## src/rtl/logic_reduce_pkg.sv

```systemverilog
// Shared definitions for the logic_reduce family: function-select codes and
// the common reduction helper used by single- and multi-channel variants.
package logic_reduce_pkg;

    localparam logic [2:0] FN_AND  = 3'b000;
    localparam logic [2:0] FN_NAND = 3'b001;
    localparam logic [2:0] FN_OR   = 3'b010;
    localparam logic [2:0] FN_NOR  = 3'b011;
    localparam logic [2:0] FN_XOR  = 3'b100;
    localparam logic [2:0] FN_XNOR = 3'b101;

    // Codes 110 and 111 are reserved; they are exactly the codes with both
    // of these bits set.
    localparam logic [2:0] FN_RSVD_MASK = 3'b110;

    // Widest input vector any variant supports.
    localparam int MAX_WIDTH = 32;

    // Reduce the low `width` bits of x as selected by func. Bits above `width`
    // are masked so that zero-extension of narrow vectors is harmless.
    function automatic logic reduce_fn(input logic [MAX_WIDTH-1:0] x,
                                       input int                   width,
                                       input logic [2:0]           func);
        logic [MAX_WIDTH-1:0] used;
        logic                 and_r;
        logic                 or_r;
        logic                 xor_r;
        logic                 r;
        used = '0;
        for (int i = 0; i < MAX_WIDTH; i++) begin
            if (i < width) used[i] = 1'b1;
        end
        and_r = &(x | ~used);
        or_r  = |(x & used);
        xor_r = ^(x & used);
        r     = 1'b0;
        if ((func & FN_RSVD_MASK) != FN_RSVD_MASK) begin
            case (func)
                FN_AND:  r = and_r;
                FN_NAND: r = ~and_r;
                FN_OR:   r = or_r;
                FN_NOR:  r = ~or_r;
                FN_XOR:  r = xor_r;
                FN_XNOR: r = ~xor_r;
                default: r = 1'b0;
            endcase
        end
        return r;
    endfunction

endpackage

```

## src/rtl/logic_reduce_pipe_filter.sv

```systemverilog
// Glitch filter: Q follows D only after FILTER+1 consecutive valid samples
// that disagree with Q; CHG pulses for one cycle on each change of Q.
module reduce_filter
    import logic_reduce_pkg::*;
#(
    parameter int FILTER = 0
) (
    input  logic CLK,
    input  logic CLR_N,
    input  logic CE,
    input  logic D,
    input  logic DV,
    output logic Q,
    output logic CHG
);

    localparam int            CW      = (FILTER < 2) ? 1 : $clog2(FILTER + 1);
    localparam logic [CW-1:0] CNT_MAX = CW'(FILTER);

    logic [CW-1:0] cnt_d, cnt_q;
    logic          of_d,  of_q;
    logic          chg_d, chg_q;

    // Count disagreeing valid samples; invalid or disabled cycles hold the run.
    always_comb begin
        cnt_d = cnt_q;
        of_d  = of_q;
        chg_d = 1'b0;
        if (CE && DV) begin
            if (D == of_q) begin
                cnt_d = '0;
            end else if (cnt_q == CNT_MAX) begin
                of_d  = D;
                cnt_d = '0;
                chg_d = 1'b1;
            end else begin
                cnt_d = cnt_q + CW'(1);
            end
        end
    end

    // Filter state registers; CHG clears every edge regardless of CE.
    always_ff @(posedge CLK or negedge CLR_N) begin
        if (!CLR_N) begin
            cnt_q <= '0;
            of_q  <= 1'b0;
            chg_q <= 1'b0;
        end else begin
            cnt_q <= cnt_d;
            of_q  <= of_d;
            chg_q <= chg_d;
        end
    end

    assign Q   = of_q;
    assign CHG = chg_q;

endmodule

```

## src/rtl/logic_reduce_pipe.sv

```systemverilog
// Registered, parametrised inverted-input reduction gate: mask, reduce,
// STAGES-deep valid-tagged pipeline, then a glitch filter.
module logic_reduce_pipe
    import logic_reduce_pkg::*;
#(
    parameter int               WIDTH    = 4,
    parameter logic [WIDTH-1:0] INV_MASK = {WIDTH{1'b1}},
    parameter int               STAGES   = 1,
    parameter int               FILTER   = 0
) (
    input  logic             CLK,
    input  logic             CLR_N,
    input  logic             CE,
    input  logic [WIDTH-1:0] I,
    input  logic [2:0]       FUNC,
    input  logic             IV,
    output logic             O,
    output logic             OV,
    output logic             OF,
    output logic             CHG
);

    logic [MAX_WIDTH-1:0] x_ext;
    logic                 r;

    // Apply the inversion mask and reduce; zero-extension is masked inside reduce_fn.
    always_comb begin
        x_ext = MAX_WIDTH'(I ^ INV_MASK);
        r     = reduce_fn(x_ext, WIDTH, FUNC);
    end

    for (genvar s = 0; s < STAGES; s++) begin : g_stage
        logic data_d, data_q;
        logic vld_d,  vld_q;
        logic src_data, src_vld;

        if (s == 0) begin : g_head
            assign src_data = r;
            assign src_vld  = IV;
        end else begin : g_tail
            assign src_data = g_stage[s-1].data_q;
            assign src_vld  = g_stage[s-1].vld_q;
        end

        // Advance data and valid together on CE; otherwise hold both.
        always_comb begin
            // NOTE: defaults first so every path assigns every output -> no latch.
            data_d = data_q;
            vld_d  = vld_q;
            if (CE) begin
                data_d = src_data;
                vld_d  = src_vld;
            end
        end

        // Stage register; asynchronous clear discards data in flight.
        always_ff @(posedge CLK or negedge CLR_N) begin
            // NOTE: non-blocking so every flop samples pre-edge values.
            if (!CLR_N) begin
                data_q <= 1'b0;
                vld_q  <= 1'b0;
            end else begin
                data_q <= data_d;
                vld_q  <= vld_d;
            end
        end
    end

    assign O  = g_stage[STAGES-1].data_q;
    assign OV = g_stage[STAGES-1].vld_q;

    reduce_filter #(
        .FILTER(FILTER)
    ) u_filter (
        .CLK  (CLK),
        .CLR_N(CLR_N),
        .CE   (CE),
        .D    (O),
        .DV   (OV),
        .Q    (OF),
        .CHG  (CHG)
    );

endmodule
```

## config.mk

```make
export PLATFORM = ihp-sg13g2
export DESIGN_NAME = logic_reduce_pipe
export DESIGN_NICKNAME = d
export VERILOG_FILES = /design/src/rtl/logic_reduce_pkg.sv /design/src/rtl/logic_reduce_pipe_filter.sv /design/src/rtl/logic_reduce_pipe.sv
export SDC_FILE = /design/constraint.sdc
export NUM_CORES = 1
export LEC_CHECK = 0
export ABC_CLOCK_PERIOD_IN_PS = 1800
export BUFFER_PORTS_ARGS = -buffer_cell sg13g2_buf_4
export CAP_MARGIN = 5
export CORE_AREA = 20 20 83 86
export CTS_CLUSTER_SIZE = 8
export DETAILED_ROUTE_END_ITERATION = 10
export DIE_AREA = 0 0 103 106
export SETUP_SLACK_MARGIN = 0.5
export SYNTH_ARGS = -nofsm -noshare
export SYNTH_HDL_FRONTEND = slang
export SYNTH_HIERARCHICAL = 1
export SYNTH_SLANG_ARGS = --single-unit
```

## constraint.sdc

```tcl
create_clock -name CLK -period 1.8 [get_ports CLK]
set_input_delay 0.45 -clock CLK [delete_from_list [all_inputs] [get_ports CLK]]
set_output_delay 0.45 -clock CLK [all_outputs]
set_load 0.01 [all_outputs]
```

; Word-level counts from Yosys, hierarchy flattened
; Cells that the tools add are included.
[totals]
register_bits = 5
in_bits = 11
word_cells = 32
output_inout_bits = 4
[classes]
bitwise_logic = 6
n_reduce_logical = 6
muxes = 7
eq_ne = 7
addsub = 1
[op_table]
columns = cell, n
row1 = 32-bit XOR reduction, 1
row2 = "3-bit by 2-bit == test with 1-bit output, second input constant", 2
row3 = "3-bit == test, second input constant", 2
row4 = 1-bit 2-to-1 mux, 6
row5 = 1-bit one-hot mux with 6 select lines, 1
row6 = 1-bit inverter, 5
row7 = 4-bit inverter, 1
row8 = 4-bit AND reduction, 1
row9 = 4-bit OR reduction, 1
row10 = "3-bit by 1-bit == test with 1-bit output, second input constant", 1
row11 = 3-bit logical NOT, 1
row12 = 3-bit AND reduction, 1
row13 = "2-bit inequality test, second input constant", 1
row14 = "1-bit adder, second input constant", 1
row15 = 1-bit == test, 1
row16 = 1-bit logical AND, 1

; Logic depth before layout (Yosys ltp)
[depth]
ltp_word = 5
ltp_mapped = 5
mapped_depth_nobuf = 5

; Cells and area by module
; The synthesis kept the hierarchy.
[by_module_without_submodules]
columns = mod, area_each_um2, cells_each, instances, seq_area_each_um2
row1 = logic_reduce_pipe, 275.8, 18, 1, 98.0
row2 = reduce_filter, 148.8, 6, 1, 98.0

; Least setup slack after synthesis
; OpenSTA, ideal clock, no wires.
[synth_path]
path_kind = input-to-reg
start = in I[0]
end = reg g_stage[0].data_q, in the netlist O
path_buffers = 0
stages = 5
t_required_ns = 1.677
setup_time_ns = 0.123
arrival_ns = 0.921
path_slack_ns = 0.757
cell_sequence = nand3_1 a221oi_1 xnor2_1 a22oi_1 a21oi_1
[synth_via]
elab_chain_len = 5
elab_cells_between_ends = 9
cone_classes = mux (2) / bitwise (4) / reduce/logical (3)
[synth_rtl]
columns = item, line
row1 = start: declaration, logic_reduce_pipe.sv:14  ; input logic [WIDTH-1:0] I,
row2 = 4-bit inverter (no line) (*), n/a
row3 = 32-bit XOR reduction (tied with other cells), logic_reduce_pkg.sv:35  ; xor_r = ^(x & used);
row4 = "1-bit inverter, on equally long branches", "logic_reduce_pkg.sv:44, logic_reduce_pkg.sv:40, logic_reduce_pkg.sv:42"
row5 = 1-bit one-hot mux with 6 select lines (*), logic_reduce_pkg.sv:38  ; case (func)
row6 = 1-bit 2-to-1 mux (*), logic_reduce_pkg.sv:37  ; if ((func & FN_RSVD_MASK) != FN_RSVD_MASK) begin
row7 = end signal: assignment, logic_reduce_pipe.sv:63  ; data_q <= data_d;
row8 = end: declaration, logic_reduce_pipe.sv:33  ; logic data_d, data_q;
; Mark *: on every way between the ends. The rest lies on a longest branch, timed or not.
; A chain may end at the register's enable or synchronous reset.

; Worst setup path in the final report
; Ends and elaborated chain as after synthesis.

==> impl_metrics.ini <==
[clocking]
clk_latency_ns = 0.13
cts_root_buffer = buf_2
cts_tree = done
clock_sinks = 4
cts_setup_buffers = 0
cts_made_buffers = 3
clk_pin_slew_ns = 0.03
ctsHoldBuffers = 0
post_cts_resized = 0
cts_max_path_buffers = 2
htree_levels = 1

[route]
wl_per_cell_microns = 24.12
post-route-drc-count = 0
vias_per_cell = 5.317
ant_nets = 0
metal4_length_microns = 0
drt-total-wl_microns = 989
first_pass_iters = 2
vias = 218
wl_metal3_microns = 672
drt_iter0_drc = 13
drt-metal2-wl_microns = 316

[pwr]
ir_drop_v = 0.0003432
power_leakage_nw = 198.5
power_density_nw_per_um2 = 397.9
total_power_w = 0.0002606

[critical_path]
critPathKind = input port to flop
regToRegSetupSlack_ns = 1.28
critPathLaunch = I[0]
ff2ff_path_depth = 2
cp_max_fo = 3
crit_path_end = O
end_kind = flop
worst_r2r_endpoint = u_filter/Q
required_ns = 1.81
cp-start-kind = input port
critical_path_arrival_ns = 1.05
r2r-start = OV

[synthesis]
yosys.area.top_type_share_pct = 46.16
synth.area.top_cells = dfrbpq_1, xnor2_1, mux2_1
yosysTopAreaCell = dfrbpq_1
synth-main-ff-cell = dfrbpq_1
synthTopCellsByCount = xnor2_1, nor2_1, dfrbpq_1
synth_warnings = 4
synth_most_common_cell = xnor2_1
postSynthCellCount = 24
synth-seq-cells = 4
yosysUniqueCellTypes = 11
syn_area_per_cell_sq_um = 17.69
syn_nets = 35
ys_seq_area_share_pct = 46.16
netlist_area_sq_um = 424.6

[sta]
maxSlewViolCount = 0
hold_viol = 0
min_period_ns = 1.032
finalSetupViolCount = 0
tightest_slew_ns = 0.1416
skew_ns = 0.0002426
rsz0062_at_grt = false
drv_fanout = 0
final.period_utilization_pct = 57.34
relSlewSlack_pct = 94.35
fin_tns_setup_ns = 0
fin_hold_ws_ns = 0.3084
fmaxAchievable_mhz = 969.0

[grt]
grt_max_degree = 5
grt_pass1_vias = 245
grt_pass1_wl_mm = 1.620
antenna_found_initial = 0
grt-ovfl-total = 0
grt_use_total_pct = 1.561

[layout]
nNetsFinal = 54
seq_area_sq_um = 196.0
fillCellCount = 276
syn2layout_area_growth_pct = 54.27
multi_input_area_sq_um = 223.2
num_antenna_cells = 0
drive_above_1_share_pct = 43.90

[floorplanning]
dieWidth_microns = 103
fp.dieH_microns = 106
core_sq_um = 3774
num_io_pins = 15
dieArea_sq_um = 10920
start_util_pct = 11.25
taps = 0
rows = 16

[status]
outcome = completed

[worst_hold_path]
holdCritPathClass = flop to flop

[place]
port_buffers = 14
gp_congestion = 0.5479

[run]
maxCapViolCount = 0
per-stage QoR:
step	utilization, %	setup WS, ns	std cells	area (sq um)
2_1_floorplan	-	0.7565	24	424.6
3_3_place_gp	16.63	0.6463	38	627.8
3_5_place_dp	16.63	0.6224	38	627.8
4_1_cts	17.36	0.7624	41	655.0
5_1_grt	17.36	0.7148	41	655.0
6_report	17.36	0.7680	41	655.0
power by group:
| group | internal (W) | switching (W) | total [W] |
|---|---|---|---|
| Combinational | 0.0000398 | 0.0000210 | 0.0000608 |
| Sequential | 0.000138 | 0.00000795 | 0.000146 |
| Clock | 0.0000325 | 0.0000213 | 0.0000539 |
area by class of cell:
| type | instances | area share [%] |
|---|---|---|
| multi-input cells | 19 | 34.07 |
| repair buffers | 14 | 31.02 |
| flip-flops and latches | 4 | 29.92 |
| clock buffers | 3 | 4.155 |
| inverters | 1 | 0.8310 |
metal layers:
metal   global-route usage [%]  part of all wire [%]  vias to the layer above
Metal1                       -                     -                      118
Metal2                   2.483                    32                      100
Metal3                   3.555                    68                        0
Metal4                       0                     0                        0
Metal5                       0                     0                        -
critical path, stage by stage:
cell and delay, ns:
buf_4 0.07, nand3_1 0.08, a221oi_1 0.15, xnor2_1 0.13
a22oi_1 0.09, a21oi_1 0.08
logic make-up after synthesis:
kind of cell / count (synthesis) / share of synthesized area, %
flops: 4 / 46.16
buf+inv: 1 / 1.282
xor+xnor: 6 / 20.51
mux: 2 / 8.548
simple gates: 8 / 15.39
compound gates: 3 / 8.111
sequential cells by signal, indices dropped and copies added (netlist names):
| signal | flops |
|---|---|
| O | 1 |
| OV | 1 |
| u_filter/CHG | 1 |
| u_filter/Q | 1 |
worst min path at each step:
stage	from	endpoint	slack, ns	depth (start not counted)
after floorplan	OV	u_filter/CHG	0.30	2
after global placement	OV	u_filter/CHG	0.30	2
after detailed placement	OV	u_filter/CHG	0.30	2
after CTS	OV	u_filter/CHG	0.31	2
after global routing	OV	u_filter/CHG	0.32	2
final	OV	u_filter/CHG	0.31	2
cell usage in the layout, fill, tap and decap left out, drive strengths merged:
master	synthesis	layout
a22oi	1	1
a221oi	1	1
nor2	5	5
xnor2	6	6
nand3	1	1
a21oi	1	1
nand2	1	1
mux2	2	2
inv	1	1
buf	0	17
nor2b	1	1
dfrbpq	4	4
Power figures use the tool's default switching activity.
